[src/rtl/pwm_pkg.sv]
// Shared types and constants for the PWM decoder: FSM state encoding and
// counter saturation / duty clamp values derived from the duty resolution.
package pwm_pkg;

  typedef enum logic [1:0] {
    WAIT_EDGE = 2'd0,
    MEASURE   = 2'd1,
    STUCK     = 2'd2
  } pwm_state_e;

  // Counters are r+1 bits wide so a nominal 2^r period fits with headroom.
  function automatic int cnt_max(input int r);
    return (32'sd1 <<< (r + 1)) - 32'sd1;
  endfunction

  function automatic int duty_clamp(input int r);
    return (32'sd1 <<< r) - 32'sd1;
  endfunction

endpackage

[src/rtl/pwm_decoder_if.sv]
// PWM capture bus: raw PWM input toward the decoder and the measurement
// report (duty, period, stuck flag, one-cycle valid strobe) back out.
interface pwm_decoder_if #(
  parameter int R = 8
);
  logic         pwm_in;
  logic [R-1:0] duty_out;
  logic [R:0]   period_out;
  logic         valid;
  logic         stuck;

  modport master (
    output pwm_in,
    input  duty_out,
    input  period_out,
    input  valid,
    input  stuck
  );

  modport slave (
    input  pwm_in,
    output duty_out,
    output period_out,
    output valid,
    output stuck
  );
endinterface

[src/rtl/pwm_edge_detect.sv]
// Input conditioning and rising-edge detect for the PWM decoder.
// PWM_DECODER_SYNC_EN adds a two-flop synchronizer (2 cycles latency) ahead of the edge flop.
module pwm_edge_detect (
  input  logic clk,
  input  logic reset,
  input  logic pwm_in_i,
  output logic pwm_s_o,
  output logic rise_o
);

`ifdef PWM_DECODER_SYNC_EN
  logic [1:0] sync_q;

  always_ff @(posedge clk or posedge reset) begin
    if (reset) begin
      sync_q <= 2'b00;
    end else begin
      sync_q <= {sync_q[0], pwm_in_i};
    end
  end

  assign pwm_s_o = sync_q[1];
`else
  assign pwm_s_o = pwm_in_i;
`endif

  logic p_q;

  always_ff @(posedge clk or posedge reset) begin
    if (reset) begin
      p_q <= 1'b0;
    end else begin
      p_q <= pwm_s_o;
    end
  end

  assign rise_o = pwm_s_o & ~p_q;

endmodule

[src/rtl/pwm_decoder.sv]
// Measures period and high time of an incoming PWM waveform between rising edges,
// reporting duty/period with a one-cycle strobe and flagging inputs stuck high or low.
module pwm_decoder
  import pwm_pkg::*;
#(
  parameter int R = 8
) (
  input  logic          clk,
  input  logic          reset,
  pwm_decoder_if.slave  bus
);

  localparam int         CW    = R + 1;
  localparam logic [R:0] MAX   = CW'(cnt_max(R));
  localparam logic [R:0] ONE   = CW'(1);
  localparam logic [R-1:0] CLAMP = R'(duty_clamp(R));

  logic pwm_s;
  logic rise;

  pwm_edge_detect u_edge (
    .clk      (clk),
    .reset    (reset),
    .pwm_in_i (bus.pwm_in),
    .pwm_s_o  (pwm_s),
    .rise_o   (rise)
  );

  logic [R:0] per_q, per_d;
  logic [R:0] hi_q, hi_d;

  // A rise restarts both counts at 1 so the rising cycle itself is part of the new period.
  always_comb begin
    per_d = per_q;
    hi_d  = hi_q;
    if (rise) begin
      per_d = ONE;
      hi_d  = ONE;
    end else begin
      if (per_q != MAX) begin
        per_d = per_q + ONE;
      end
      if (pwm_s && (hi_q != MAX)) begin
        hi_d = hi_q + ONE;
      end
    end
  end

  always_ff @(posedge clk or posedge reset) begin
    if (reset) begin
      per_q <= '0;
      hi_q  <= '0;
    end else begin
      per_q <= per_d;
      hi_q  <= hi_d;
    end
  end

  logic [R-1:0] duty_meas;
  assign duty_meas = (hi_q > {1'b0, CLAMP}) ? CLAMP : hi_q[R-1:0];

  pwm_state_e   state_q;
  logic [R-1:0] duty_q;
  logic [R:0]   period_q;
  logic         valid_q;
  logic         stuck_q;

  always_ff @(posedge clk or posedge reset) begin
    if (reset) begin
      state_q  <= WAIT_EDGE;
      duty_q   <= '0;
      period_q <= '0;
      valid_q  <= 1'b0;
      stuck_q  <= 1'b0;
    end else begin
      valid_q <= 1'b0;
      case (state_q)
        WAIT_EDGE, MEASURE: begin
          // A rise coinciding with saturation is a genuine edge, not a timeout.
          if (rise) begin
            if (state_q == MEASURE) begin
              duty_q   <= duty_meas;
              period_q <= per_q;
              stuck_q  <= 1'b0;
              valid_q  <= 1'b1;
            end
            state_q <= MEASURE;
          end else if (per_q == MAX) begin
            duty_q   <= pwm_s ? CLAMP : '0;
            period_q <= '0;
            stuck_q  <= 1'b1;
            valid_q  <= 1'b1;
            state_q  <= STUCK;
          end
        end
        STUCK: begin
          if (rise) begin
            state_q <= MEASURE;
          end
        end
        default: state_q <= WAIT_EDGE;
      endcase
    end
  end

  assign bus.duty_out   = duty_q;
  assign bus.period_out = period_q;
  assign bus.valid      = valid_q;
  assign bus.stuck      = stuck_q;

endmodule

[src/flat_wrapper.sv]
// flat-port wrapper written by rule: the top's interface ports become plain ports
module pwm_decoder_flat import pwm_pkg::*;
#(
  parameter int R = 8
)
  (clk, reset, bus_pwm_in, bus_duty_out, bus_period_out, bus_valid, bus_stuck);
  pwm_decoder_if #(.R(R)) bus_i ();
  input  logic clk;
  input  logic reset;
  input wire logic [$bits(bus_i.pwm_in)-1:0] bus_pwm_in;
  output wire logic [$bits(bus_i.duty_out)-1:0] bus_duty_out;
  output wire logic [$bits(bus_i.period_out)-1:0] bus_period_out;
  output wire logic [$bits(bus_i.valid)-1:0] bus_valid;
  output wire logic [$bits(bus_i.stuck)-1:0] bus_stuck;
  assign bus_i.pwm_in = bus_pwm_in;
  assign bus_duty_out = bus_i.duty_out;
  assign bus_period_out = bus_i.period_out;
  assign bus_valid = bus_i.valid;
  assign bus_stuck = bus_i.stuck;
  pwm_decoder #(.R(R)) u_core (.clk(clk), .reset(reset), .bus(bus_i));
endmodule
[config.mk]
export PLATFORM = asap7
export DESIGN_NAME = pwm_decoder_flat
export DESIGN_NICKNAME = d
export VERILOG_FILES = /design/src/rtl/pwm_pkg.sv /design/src/rtl/pwm_decoder_if.sv /design/src/rtl/pwm_edge_detect.sv /design/src/rtl/pwm_decoder.sv /design/src/flat_wrapper.sv
export SDC_FILE = /design/constraint.sdc
export NUM_CORES = 1
export LEC_CHECK = 0
export ABC_AREA = 1
export BUFFER_PORTS_ARGS = -buffer_cell BUFx2_ASAP7_75t_R
export CORE_AREA = 1 1 9.3 9.5
export CORNER = BC
export DETAILED_ROUTE_END_ITERATION = 8
export DIE_AREA = 0 0 10.3 10.5
export PLACE_DENSITY = 0.71
export SYNTH_ARGS = -nofsm -noshare
export SYNTH_HDL_FRONTEND = slang
export SYNTH_SLANG_ARGS = --single-unit
[constraint.sdc]
# times in ps, capacitances in fF
create_clock -name clk -period 235 [get_ports clk]
set_clock_uncertainty 10 [all_clocks]
set_input_delay 47 -clock clk [delete_from_list [all_inputs] [get_ports clk]]
set_output_delay 47 -clock clk [all_outputs]
set_load 10 [all_outputs]
# --- Word level (Yosys, flattened, before mapping) ---
# Index checks and enable logic that the tools add are counted.
totals:
  register_bits: 40
  input_bits: 3
  word_cells: 52
classes:
  add_sub_neg: 2
  n_lt_le_gt_ge: 1
  n_eq_ne: 8
  n_mux: 23
  n_bitwise: 2
  n_reduce_logical: 8
op_table:
  columns: ["operator", "count"]
  rows:
  - ["$mux 9", 7]
  - ["$mux 8", 5]
  - ["$add 9x1->9 const B", 2]
  - ["$ne 9x9->1 const B", 2]
  - ["$eq 9x9->1 const B", 1]
  - ["$gt 9x8->1 const B", 1]
  - ["$mux 1", 7]
  - ["$mux 2", 3]
  - ["$reduce_bool 2->1", 3]
  - ["$pmux 2 s2", 1]
  - ["$ne 3x1->1 const B", 1]
  - ["$reduce_and 3->1", 1]
  - ["$eq 2x1->1 const B", 1]
  - ["$eq 2x2->1 const B", 1]
  - ["$logic_not 2->1", 1]
  - ["$ne 2x1->1 const B", 1]
  - ["$ne 2x2->1 const B", 1]
  - ["$reduce_and 2->1", 1]
  - ["$reduce_or 2->1", 1]
  - ["$and 1x1->1", 1]
  - ["$logic_and 1x1->1", 1]
  - ["$not 1->1", 1]

# --- Logic depth before layout (Yosys ltp) ---
# Gate-level depths: netlist of run 1.
logic_depth:
  word_depth: 4
  ltp_mapped: 8
  ltp_nobuf: 8

# --- Modules after synthesis ---
# From an unflattened synthesis of run 1, not the netlist that was laid out.
unflattened:
  cells_unflattened: 240
  area_unflattened_um2: 33.738
by_module_without_submodules:
  columns: ["mod", "instances", "cells_per_inst", "area_each_um2"]
  rows:
  - ["pwm_decoder", 1, 235, 33.053]
  - ["pwm_edge_detect", 1, 5, 0.685]

# --- Worst setup path after synthesis of run 1 ---
# OpenSTA, ideal clock, no wires.
synth_timing:
  kind: "register to register"
  from: "register u_core.hi_q[0]"
  to: "register u_core.hi_q[6]"
  setup_ps: 15.4
  arrival_ps: 169.4
  required_ps: 209.6
  slack_ps: 40.2
  path_stages_with_launch: 8
  path_cell_list: "DFFASRHQNx1 -> NOR2x2 -> NAND2x2 -> NOR2x2 -> NAND2x2 -> OAI21x1 -> NOR2x2 -> OAI21x1"
synth_via:
  elab_chain_len: 3
  elab_cells_between_ends: 6
  classes_between: "1 x add/sub; 1 x eq/ne; 2 x mux; 2 x reduce/logical"
synth_lines:
  columns: ["element", "line_no", "source"]
  rows:
  - ["from (decl)", "pwm_decoder.sv:30", "logic [R:0] hi_q, hi_d;"]
  - ["from (signal assigned)", "pwm_decoder.sv:55", "hi_q <= hi_d;"]
  - ["$add 9x1->9 or $ne 9x9->1 (tied branches)", "pwm_decoder.sv:44, pwm_decoder.sv:43", null]
  - ["$mux 9 or $logic_and 1x1->1 (tied branches)", "pwm_decoder.sv:43", "if (pwm_s && (hi_q != MAX)) begin"]
  - ["$mux 9 or $reduce_bool 2->1 (tied branches)", null, null]
# Several ways; a longest one is shown, not always the timed one. The select of a mux whose other input is x is not followed.
# A chain may end at the register's enable or synchronous reset.

# --- Worst setup path after layout of run 1 ---
layout_timing:
  from: "register u_core.u_edge.p_q"
  to: "register u_core.hi_q[6]"
layout_via:
  elab_chain_len: 3
  elab_cells_between_ends: 4
  classes_between: "1 x mux; 2 x bitwise; 1 x reduce/logical"
layout_lines:
  columns: ["element", "line_no", "source"]
  rows:
  - ["from (decl)", "pwm_edge_detect.sv:27", "logic p_q;"]
  - ["from (signal assigned)", "pwm_edge_detect.sv:33", "p_q <= pwm_s_o;"]
  - ["$not 1->1 *", "pwm_edge_detect.sv:37", "assign rise_o = pwm_s_o & ~p_q;"]
  - ["$and 1x1->1 *", "pwm_edge_detect.sv:37", null]
  - ["$mux 9 or $reduce_bool 2->1 (tied branches)", null, null]
# Mark *: on every way between the ends. The rest lies on a longest branch, timed or not.

==> metrics.cfg, run 1 <==
[outcome]
outcome = complete, no violations

[global_route]
grt.overflow.total = 0
number_of_global_route_vias_before_repair = 1880
global_route.usage.m4 = 0.0154
grt_first_pass_wirelength_um = 865
grt_use_m3 = 0.120
use_m2 = 0.143
largest_net_degree_at_the_start_of_global_routing = 41
top_usage_layer = M2
globalRouteTotalUtil = 0.0610

[detailed_routing]
routed_wl_um = 500
vias_per_cell = 5.70
dr_total_vias = 2034
route.detailed.wl_per_inst_um = 1.40
drcViolationCount = 0
drt_iter0_drc = 22
detail-route-antenna-nets = 0
m3RoutedLength_um = 245
detailedRoute.firstPassIterationCount = 2
wirelength_m2_um = 209
wl_m4_um = 31

[placement]
port-buffer-count = 21
detailedPlacementHpwl_um = 389
placed_area_sq_um = 38.2
place.gp.congestion = 0.540
dp_worst_setup_slack_ps = 31.1

[cells_and_area]
fraction_of_layout_cells_with_a_size_suffix_above_1 = 0.247
mostFrequentLayoutCells = INVx1_ASAP7_75t_R, DFFASRHQNx1_ASAP7_75t_R, TIEHIx1_ASAP7_75t_R, BUFx2_ASAP7_75t_R
num_antenna_cells = 0
final_design_area_no_fill_sq_um = 39.2
layout.area.seq_sq_um = 15.2
leading_cell_type_in_the_layout_fill_and_taps_excluded = INVx1_ASAP7_75t_R
areaGrowthSynthToFinish_pct = 17.0
multi_input_comb_area_sq_um = 15.5
layout.filler_cells = 360
nNetsFinal = 297

[logic_synthesis]
synth-async-reset-ratio = 1.00
synthesis.yosys.warnings = 1
flip_flop_and_latch_count_after_synthesis = 40
synth_cell_types = 28
synth.avg_cell_area_sq_um = 0.146
fraction_of_the_yosys_area_taken_by_sequential_cells = 0.453
syn-instance-count = 229
ys.flop_type = DFFASRHQNx1_ASAP7_75t_R
synth_area_sq_um = 33.5

[timing]
final_hold_viol_count = 0
period_needed_ps = 209
layout_worst_path_cycle_share = 0.890
rsz0062_at_grt = no
hold-worst-slack_ps = 18.4
worstMarginPinSlew_ps = 95.6
report.final.setup_viol = 0
sum_of_negative_setup_slack_ps = 0
final_critical_path_setup_slack_ps = 25.8
timing.final.max_slew_violations = 0
maxClockFrequency_ghz = 4.78
worst_slew_margin = 0.701

[critical_path]
worstPathArrival_ps = 225
crit_fanout = 9
cp-end-kind = flip-flop
worst-setup-path-type = reg -> reg
setup.worst_path.start_class = flip-flop
crit_required_ps = 251

[power_and_ir_drop]
total_power_uw = 749
pwr_density_cell_mw_per_mm2 = 19100
ir_drop_v = 0.00370
power.static_leakage_uw = 0.0175

[cts]
ctsResizeCount = 0
cts_num_sinks = 40
clk-insertion-delay-late_ps = 40
path_clk_slew_ps = 27
tritoncts = built
cts_hold_buffers = 0
cts-buffers-inserted = 5
clock_tree.root_cell = BUFx2_ASAP7_75t_R
cts-root-to-sink-buffers = 2
htree_levels = 2
postCtsSetupRepairBufs = 0

[die]
floorplan.die.height_um = 10.5
fp-row-count = 31
placeableCoreArea_sq_um = 69.2
io_pins = 22
fp.dieW_um = 10.3
floorplan.initialDensity = 0.484
floorplan.die_area_sq_um = 108

[run]
number_of_max_capacitance_violations_reported = 0

[hold_path]
min_path_type = in -> async

==> layer usage <==
layer	share of wire	vias up
M6	0	0
M1	-	801
M7	0	-
M4	0.062	18
M2	0.42	1143
M5	0.028	0
M3	0.49	72
==> per-stage QoR <==
| stage | std cells | utilization |
|---|---|---|
| 2_1_floorplan | 268 | - |
| 6_report | 357 | 0.567 |
| 3_5_place_dp | 349 | 0.552 |
| 3_3_place_gp | 349 | 0.552 |
| 4_1_cts | 357 | 0.567 |
| 5_1_grt | 357 | 0.567 |
==> layout make-up <==
| class | count | share of cell area |
|---|---|---|
| tie cells | 40 | 0.0447 |
| clock buffers | 8 | 0.0257 |
| multi-input cells | 136 | 0.395 |
| flip-flops and latches | 40 | 0.387 |
| inverters | 45 | 0.0510 |
| well taps | 62 | 0.0461 |
| repair buffers | 26 | 0.0502 |
==> final timing paths <==
| check | start | end | slack (ps) | depth (start not counted) |
|---|---|---|---|---|
| worst max register to register | u_core.u_edge.p_q$_DFF_PP0_ | u_core.hi_q[6]$_DFFE_PP0P_ | 26 | 6 |
| max in group asynchronous | reset | u_core.per_q[3]$_DFFE_PP0P_ | 168 | 3 |
| worst min-delay path | reset | u_core.bus.duty_out[1]$_DFFE_PP0P_ | 18 | 3 |
| min in group clk | bus_pwm_in | u_core.u_edge.p_q$_DFF_PP0_ | 19 | 2 |
| worst max-delay path | u_core.u_edge.p_q$_DFF_PP0_ | u_core.hi_q[6]$_DFFE_PP0P_ | 26 | 6 |
| worst min register to register | u_core.bus.period_out[3]$_DFFE_PP0P_ | u_core.bus.period_out[3]$_DFFE_PP0P_ | 28 | 1 |
==> sequential cells by signal (all words and copies together), names as in the netlist <==
register	count
u_core.bus.period_out	9
u_core.state_q	2
u_core.bus.stuck	1
u_core.per_q	9
u_core.bus.valid	1
u_core.hi_q	9
u_core.u_edge.p_q	1
u_core.bus.duty_out	8
==> worst max-delay path, stage by stage, from the launching register on <==
cell,delay (ps)
DFFASRHQNx1_ASAP7_75t_R,59
INVx2_ASAP7_75t_R,18
AND3x1_ASAP7_75t_R,29
INVx1_ASAP7_75t_R,10
OAI21x1_ASAP7_75t_R,39
NOR2x2_ASAP7_75t_R,17
OAI21x1_ASAP7_75t_R,11
==> cell families after synthesis <==
| logic type | count (synthesis) | synth area share |
|---|---|---|
| flip-flops | 40 | 0.453 |
| AND/OR/NAND/NOR | 71 | 0.233 |
| other | 1 | 0.00131 |
| buffers and inverters | 52 | 0.0832 |
| XOR/XNOR | 7 | 0.0335 |
| AO/OA/AOI/OAI | 58 | 0.196 |
==> report_power, final <==
part	total [uW]	switching, uW	internal (uW)
Combinational	278	179	99.3
Clock	191	85.2	105
Sequential	281	37.6	243
==> synthesized netlist by cell type, types with 2 or more instances <==
| master | number | area (sq um) |
|---|---|---|
| NOR2x2_ASAP7_75t_R | 6 | 0.875 |
| NOR2x1_ASAP7_75t_R | 21 | 1.84 |
| AO21x1_ASAP7_75t_R | 5 | 0.437 |
| OA21x2_ASAP7_75t_R | 15 | 1.53 |
| NAND2x1_ASAP7_75t_R | 21 | 1.84 |
| NAND2x2_ASAP7_75t_R | 5 | 0.729 |
| DFFASRHQNx1_ASAP7_75t_R | 40 | 15.2 |
| AOI21x1_ASAP7_75t_R | 15 | 1.75 |
| BUFx2_ASAP7_75t_R | 4 | 0.292 |
| NOR3x1_ASAP7_75t_R | 8 | 1.28 |
| XOR2x2_ASAP7_75t_R | 6 | 0.962 |
| INVx2_ASAP7_75t_R | 2 | 0.117 |
| AND3x1_ASAP7_75t_R | 2 | 0.175 |
| OR4x1_ASAP7_75t_R | 2 | 0.204 |
| OAI21x1_ASAP7_75t_R | 21 | 2.45 |
| INVx1_ASAP7_75t_R | 43 | 1.88 |
| AND2x2_ASAP7_75t_R | 2 | 0.175 |
(Power assumes the default switching activity.)
==> run 2: changes to the inputs <==
--- a/config.mk
+++ b/config.mk
@@ -7,11 +7,14 @@
 export LEC_CHECK = 0
 export ABC_AREA = 1
 export BUFFER_PORTS_ARGS = -buffer_cell BUFx2_ASAP7_75t_R
-export CORE_AREA = 1 1 9.3 9.5
+export CAP_MARGIN = 0
+export CORE_AREA = 1 1 9.4 9.6
 export CORNER = BC
 export DETAILED_ROUTE_END_ITERATION = 8
-export DIE_AREA = 0 0 10.3 10.5
-export PLACE_DENSITY = 0.71
+export DIE_AREA = 0 0 10.4 10.6
+export PLACE_DENSITY = 0.7
 export SYNTH_ARGS = -nofsm -noshare
 export SYNTH_HDL_FRONTEND = slang
+export SYNTH_HIERARCHICAL = 1
+export SYNTH_MINIMUM_KEEP_SIZE = 0
 export SYNTH_SLANG_ARGS = --single-unit
==> metrics.cfg, run 2 <==
[outcome]
outcome = complete, no violations

[detailed_routing]
wirelength_m2_um = 212  ; +1.4%
drt_iter0_drc = 81  ; +270%
routed_wl_um = 529  ; +5.8%
route.detailed.wl_per_inst_um = 1.44  ; +2.6%
vias_per_cell = 5.74  ; +0.73%
detail-route-antenna-nets = 0  ; unchanged
detailedRoute.firstPassIterationCount = 3  ; +1
wl_m4_um = 31  ; unchanged
dr_total_vias = 2112  ; +3.8%
m3RoutedLength_um = 271  ; +11%
drcViolationCount = 0  ; unchanged

[critical_path]
r2r-end = u_core/bus.period_out[0]$_DFFE_PP0P_
cpPeakStageDelay_ps = 58  ; about the same
setup.worst_path.start_class = flip-flop
reg2regPathDepth = 6  ; unchanged
crit_buf_inv = 0  ; -2
worstPathArrival_ps = 229  ; +4 ps
timing.critical_path.cells = NOR2x2 -> NAND2x2 -> NOR3x2 -> NAND3x2 -> NAND2x2 -> OAI21x1
crit_required_ps = 251  ; about the same
regToRegStartpoint = u_core/per_q[0]$_DFFE_PP0P_
worst-setup-path-type = reg -> reg
critPathMostFrequentCell = NAND2x2_ASAP7_75t_R
cpMaxStageDelayCell = DFFASRHQNx1_ASAP7_75t_R
cp-end-kind = flip-flop
critical-path-top-delay-family = simple AND/OR/NAND/NOR gates
timing.reg2reg.setup_slack_ps = 22  ; -4 ps
crit_fanout = 10  ; +1

[logic_synthesis]
syn-instance-count = 240  ; +4.8%
synth_top_area_frac = 0.449  ; -0.00352
top_cells_by_area_in_the_synthesized_netlist = DFFASRHQNx1_ASAP7_75t_R, OAI21x1_ASAP7_75t_R, AOI21x1_ASAP7_75t_R, NAND2x1_ASAP7_75t_R, NOR2x1_ASAP7_75t_R
synth_cell_types = 26  ; -7.1%
synthesis.yosys.warnings = 34  ; +33
flip_flop_and_latch_count_after_synthesis = 40  ; unchanged
arithmetic_cell_share_of_the_synthesized_area_counting_full_adders_half_adders_and_majority_gates = 0  ; unchanged
synth_area_sq_um = 33.7  ; +0.78%
synth-async-reset-ratio = 1.00  ; unchanged
synth_commonest_cells = DFFASRHQNx1_ASAP7_75t_R, INVx1_ASAP7_75t_R, NAND2x1_ASAP7_75t_R, NOR2x1_ASAP7_75t_R, OAI21x1_ASAP7_75t_R
ys.flop_type = DFFASRHQNx1_ASAP7_75t_R
post-synth-top-count-cell = DFFASRHQNx1_ASAP7_75t_R
synth-simple-area-share = 0.238  ; +0.00467
synth_xor_area_frac = 0.0285  ; -0.00501
synth_compound_area_frac = 0.201  ; +0.00583
fraction_of_the_yosys_area_taken_by_sequential_cells = 0.449  ; -0.00352
synth_comb_area_leader = simple AND/OR/NAND/NOR gates
synth.avg_cell_area_sq_um = 0.141  ; -3.8%
yosys.area.top_type = DFFASRHQNx1_ASAP7_75t_R

[die]
floorplan.die_area_sq_um = 110  ; +1.9%
fp-row-count = 31  ; unchanged
placeableCoreArea_sq_um = 70.1  ; +1.3%
io_pins = 22  ; unchanged
floorplan.initialDensity = 0.482  ; -0.00251
fp.dieW_um = 10.4  ; +0.97%
floorplan.die.height_um = 10.6  ; +0.95%

[cts]
tritoncts = built
clock_tree.root_cell = BUFx2_ASAP7_75t_R
path_clk_slew_ps = 29  ; +2 ps
cts-root-to-sink-buffers = 2  ; unchanged
clk-insertion-delay-late_ps = 39  ; about the same
htree_levels = 2  ; unchanged
cts-buffers-inserted = 5  ; unchanged
cts_num_sinks = 40  ; unchanged

[timing]
period_needed_ps = 213  ; +4.08 ps
final_hold_viol_count = 0  ; unchanged
worstMarginPinSlew_ps = 115  ; +19.3 ps
maxClockFrequency_ghz = 4.69  ; -1.9%
sum_of_negative_setup_slack_ps = 0  ; unchanged
worst_slew_margin = 0.641  ; -0.0602
report.final.setup_viol = 0  ; unchanged
rsz0062_at_grt = no
timing.final.max_slew_violations = 0  ; unchanged
layout_worst_path_cycle_share = 0.908  ; +0.0174

[cells_and_area]
nNetsFinal = 308  ; +3.7%
mostFrequentLayoutCells = DFFASRHQNx1_ASAP7_75t_R, TIEHIx1_ASAP7_75t_R, INVx1_ASAP7_75t_R, BUFx2_ASAP7_75t_R, NAND2x1_ASAP7_75t_R
layout.area.seq_sq_um = 15.2  ; unchanged
num_antenna_cells = 0  ; unchanged
layout.filler_cells = 390  ; +8.3%
areaGrowthSynthToFinish_pct = 16.5
fraction_of_layout_cells_with_a_size_suffix_above_1 = 0.199  ; -0.0481
multi_input_comb_area_sq_um = 15.8  ; +2.0%

[run]
number_of_max_capacitance_violations_reported = 0  ; unchanged

[power_and_ir_drop]
ir_drop_v = 0.00417  ; +13%
pwr_density_cell_mw_per_mm2 = 16300  ; -15%
total_power_uw = 641  ; -14%
power.static_leakage_uw = 0.0181  ; +3.2%

[placement]
place.gp.congestion = 0.530  ; -1.9%
detailedPlacementHpwl_um = 408  ; +4.7%
port-buffer-count = 21  ; unchanged

[global_route]
globalRouteTotalUtil = 0.0644  ; +0.00336
grt.overflow.total = 0  ; unchanged
largest_net_degree_at_the_start_of_global_routing = 40  ; -2.4%
grt_first_pass_wirelength_um = 937  ; +8.3%
number_of_global_route_vias_before_repair = 2051  ; +9.1%

[hold_path]
min_path_type = in -> async

## run 2: cell types whose count changed after synthesis, sizes merged, moves of 2 or more
| cell | change |
|---|---|
| NOR2 | -2 |
| AND3 | +4 |
| AOI21 | +5 |
| OA21 | -13 |
| BUF | +5 |
| INV | -7 |
| AO21 | +11 |
| OR4 | +8 |
| NOR3 | -8 |
| OR3 | +5 |
## run 2: logic make-up after synthesis
family,Yosys count
XOR/XNOR,6
AND/OR/NAND/NOR,80
flip-flops,40
other,2
buffers and inverters,50
AO/OA/AOI/OAI,62
## run 2: per-stage QoR
stage	worst slack [ps]	util	instance area, sq um	instances	hold WS, ps
final	21.7	0.561	39.3	368	2.68
after CTS	23.2	0.561	39.3	368	1.33
after global placement	17.8	0.550	38.6	358	28.0
after global routing	13.7	0.561	39.3	368	0.479
after floorplan	37.2	-	35.4	278	22.9
after detailed placement	14.1	0.550	38.6	358	28.3
## run 2: final cells by class
| cell class | instances | area share |
|---|---|---|
| well taps | 62 | 0.0460 |
| clock inverters | 3 | 0.00557 |
| inverters | 38 | 0.0427 |
| flip-flops and latches | 40 | 0.386 |
| clock buffers | 5 | 0.00928 |
| tie cells | 40 | 0.0445 |
| repair buffers | 32 | 0.0642 |
| multi-input cells | 148 | 0.402 |
## run 2: worst reg2reg max path: stages (launching register included)
cell and delay (ps):
DFFASRHQNx1_ASAP7_75t_R 58, NOR2x2_ASAP7_75t_R 22, NAND2x2_ASAP7_75t_R 21, NOR3x2_ASAP7_75t_R 17, NAND3x2_ASAP7_75t_R 30, NAND2x2_ASAP7_75t_R 28
OAI21x1_ASAP7_75t_R 15
## run 2: layer usage
metal,track usage,up-vias,share of wire
M7,0,-,0
M6,0,0,0
M5,0.0181,0,0.025
M4,0.0138,12,0.059
M3,0.132,66,0.51
M2,0.149,1180,0.40
M1,-,854,-
## run 2: how the worst max path moves through the flow
stage | cells past startpoint | start | end
floorplan | 7 | u_core/hi_q[0]$_DFFE_PP0P_ | u_core/hi_q[0]$_DFFE_PP0P_
global placement | 7 | bus_pwm_in | u_core/bus.duty_out[0]$_DFFE_PP0P_
detailed placement | 7 | bus_pwm_in | u_core/bus.duty_out[6]$_DFFE_PP0P_
CTS | 6 | u_core/per_q[0]$_DFFE_PP0P_ | u_core/bus.period_out[0]$_DFFE_PP0P_
global route | 6 | u_core/per_q[0]$_DFFE_PP0P_ | u_core/bus.period_out[7]$_DFFE_PP0P_
finish | 6 | u_core/per_q[0]$_DFFE_PP0P_ | u_core/bus.period_out[0]$_DFFE_PP0P_
## run 2: power breakdown
part / internal (uW) / switching [uW] / total, uW
registers: 237 / 34.0 / 271
clock network: 36.3 / 88.7 / 125
logic: 84.8 / 160 / 245
total: 358 / 283 / 641
## run 2: repair_timing
action                                  4_1_cts  5_1_grt
setup buffers                                 0        0
endpoints found under the hold margin         2        0
hold buffers                                  2        0
endpoints found under the setup margin        0        0
resized for setup                             0        0
==> run 3: changes to the inputs <==
--- a/config.mk
+++ b/config.mk
@@ -10,9 +10,11 @@
 export CAP_MARGIN = 0
 export CORE_AREA = 1 1 9.4 9.6
 export CORNER = BC
+export CTS_CLUSTER_SIZE = 25
 export DETAILED_ROUTE_END_ITERATION = 8
 export DIE_AREA = 0 0 10.4 10.6
 export PLACE_DENSITY = 0.7
+export RECOVER_POWER = 25
 export SYNTH_ARGS = -nofsm -noshare
 export SYNTH_HDL_FRONTEND = slang
 export SYNTH_HIERARCHICAL = 1
==> metrics.cfg, run 3 (same netlist as run 2, synthesis figures left out) <==
[outcome]
outcome = complete, no violations

[die]
placeableCoreArea_sq_um = 70.1  ; unchanged
floorplan.die.height_um = 10.6  ; unchanged
fp.dieW_um = 10.4  ; unchanged
io_pins = 22  ; unchanged
floorplan.die_area_sq_um = 110  ; unchanged
floorplan.initialDensity = 0.482  ; unchanged
fp-row-count = 31  ; unchanged

[placement]
detailedPlacementHpwl_um = 408  ; unchanged
dp_worst_setup_slack_ps = 14.1  ; unchanged
port-buffer-count = 21  ; unchanged
place.gp.congestion = 0.530  ; unchanged

[critical_path]
timing.critical_path.cells = NOR2x2 -> NAND2x2 -> NOR3x2 -> NAND3x2 -> NAND2x2 -> OAI21x1
worst-setup-path-type = reg -> reg
worstPathArrival_ps = 229  ; about the same
crit_required_ps = 251  ; about the same
crit_fanout = 10  ; unchanged
r2r-end = u_core/bus.period_out[0]$_DFFE_PP0P_
cp-end-kind = flip-flop
cpPeakStageDelay_ps = 58  ; about the same
critPathMostFrequentCell = NAND2x2_ASAP7_75t_R
regToRegStartpoint = u_core/per_q[0]$_DFFE_PP0P_
setup.worst_path.start_class = flip-flop
cpMaxStageDelayCell = DFFASRHQNx1_ASAP7_75t_R
timing.reg2reg.setup_slack_ps = 22  ; about the same
reg2regPathDepth = 6  ; unchanged

[cells_and_area]
final_util = 0.561  ; about the same
layout.filler_cells = 391  ; +0.26%
areaGrowthSynthToFinish_pct = 16.4  ; about the same
fraction_of_layout_cells_with_a_size_suffix_above_1 = 0.199  ; unchanged
num_antenna_cells = 0  ; unchanged
mostFrequentLayoutCells = DFFASRHQNx1_ASAP7_75t_R, TIEHIx1_ASAP7_75t_R, INVx1_ASAP7_75t_R, BUFx2_ASAP7_75t_R, NAND2x1_ASAP7_75t_R
nNetsFinal = 308  ; unchanged

[detailed_routing]
detail-route-antenna-nets = 0  ; unchanged
routed_wl_um = 528  ; -0.19%
route.detailed.wl_per_inst_um = 1.43  ; -0.19%
detailedRoute.firstPassIterationCount = 3  ; unchanged
drt_iter0_drc = 81  ; unchanged
m3RoutedLength_um = 270  ; -0.37%
dr_total_vias = 2110  ; -0.095%
wirelength_m2_um = 212  ; unchanged
vias_per_cell = 5.73  ; about the same
drcViolationCount = 0  ; unchanged
wl_m4_um = 31  ; unchanged

[timing]
report.final.setup_viol = 0  ; unchanged
final_critical_path_setup_slack_ps = 21.7  ; unchanged
layout_worst_path_cycle_share = 0.908  ; unchanged
period_needed_ps = 213  ; unchanged
timing.final.max_slew_violations = 0  ; unchanged
final_hold_viol_count = 0  ; unchanged
worstMarginPinSlew_ps = 148  ; +32.8 ps
maxClockFrequency_ghz = 4.69  ; unchanged
worst_slew_margin = 0.539  ; -0.102
rsz0062_at_grt = no
sum_of_negative_setup_slack_ps = 0  ; unchanged

[power_and_ir_drop]
netSwitchingPower_uw = 283  ; about the same
power_switching_share = 0.441  ; about the same
ir_drop_v = 0.00417  ; about the same
power.static_leakage_uw = 0.0181  ; -0.12%
internal_power_uw = 358  ; about the same
pwr_density_cell_mw_per_mm2 = 16300  ; about the same
power.share.combinational = 0.382  ; about the same
sequentialPowerShare = 0.423  ; about the same
clock_power_share = 0.195  ; about the same

[global_route]
globalRouteTotalUtil = 0.0644  ; unchanged
number_of_global_route_vias_before_repair = 2051  ; unchanged
grt_first_pass_wirelength_um = 937  ; unchanged
largest_net_degree_at_the_start_of_global_routing = 40  ; unchanged
grt.overflow.total = 0  ; unchanged

[cts]
cts-buffers-inserted = 5  ; unchanged
cts_num_sinks = 40  ; unchanged
htree_levels = 2  ; unchanged
cts-root-to-sink-buffers = 2  ; unchanged
clk-insertion-delay-late_ps = 39  ; about the same
tritoncts = built
path_clk_slew_ps = 29  ; about the same
clock_tree.root_cell = BUFx2_ASAP7_75t_R

[run]
number_of_max_capacitance_violations_reported = 0  ; unchanged

[hold_path]
min_path_type = in -> async

[run 3: what timing repair did]
action,in CTS,in global routing
gates resized for setup,0,0
hold buffers,2,0
hold endpoints to repair,2,0
setup buffers,0,0
[run 3: how the worst max path moves through the flow]
stage	slack (ps)	cells past startpoint	from	end
6_report	22	6	u_core/per_q[0]$_DFFE_PP0P_	u_core/bus.period_out[0]$_DFFE_PP0P_
3_3_place_gp	18	7	bus_pwm_in	u_core/bus.duty_out[0]$_DFFE_PP0P_
4_1_cts	23	6	u_core/per_q[0]$_DFFE_PP0P_	u_core/bus.period_out[0]$_DFFE_PP0P_
5_1_grt	14	6	u_core/per_q[0]$_DFFE_PP0P_	u_core/bus.period_out[7]$_DFFE_PP0P_
3_5_place_dp	14	7	bus_pwm_in	u_core/bus.duty_out[6]$_DFFE_PP0P_
2_1_floorplan	37	7	u_core/hi_q[0]$_DFFE_PP0P_	u_core/hi_q[0]$_DFFE_PP0P_
[run 3: power by group through the flow]
stage	clock, uW	sequential (uW)	combinational, uW
4_1_cts	128	271	247
3_3_place_gp	0	277	243
6_report	125	271	245
5_1_grt	134	274	256
3_5_place_dp	0	278	245
2_1_floorplan	0	272	215
[run 3: metal layers]
layer  track usage  share of wire
M2           0.149           0.40
M3           0.132           0.51
M4          0.0138          0.059
M5          0.0181          0.025
M6               0              0
M7               0              0
[run 3: critical path, delay by kind of cell (launching register included)]
family | cells | cell delay [ps]
flip-flops | 1 | 58
AO/OA/AOI/OAI | 1 | 13
AND/OR/NAND/NOR | 5 | 114
[run 3: area by class of cell]
cell class	instances	area, sq um	share of cell area
multi-input cells	148	15.8	0.402
clock inverters	3	0.219	0.00557
well taps	62	1.81	0.0460
inverters	38	1.68	0.0427
flip-flops and latches	40	15.2	0.386
clock buffers	5	0.365	0.00928
repair buffers	32	2.51	0.0638
tie cells	40	1.75	0.0445
[run 3: stage by stage]
| stage | power [uW] | instance area [sq um] | hold WS, ps | instances |
|---|---|---|---|---|
| finish | 641 | 39.3 | 2.68 | 368 |
| global route | 665 | 39.3 | 0.479 | 368 |
| CTS | 646 | 39.3 | 1.33 | 368 |
| detailed placement | 523 | 38.6 | 28.3 | 358 |
| global placement | 520 | 38.6 | 28.0 | 358 |
| floorplan | 486 | 35.4 | 22.9 | 278 |
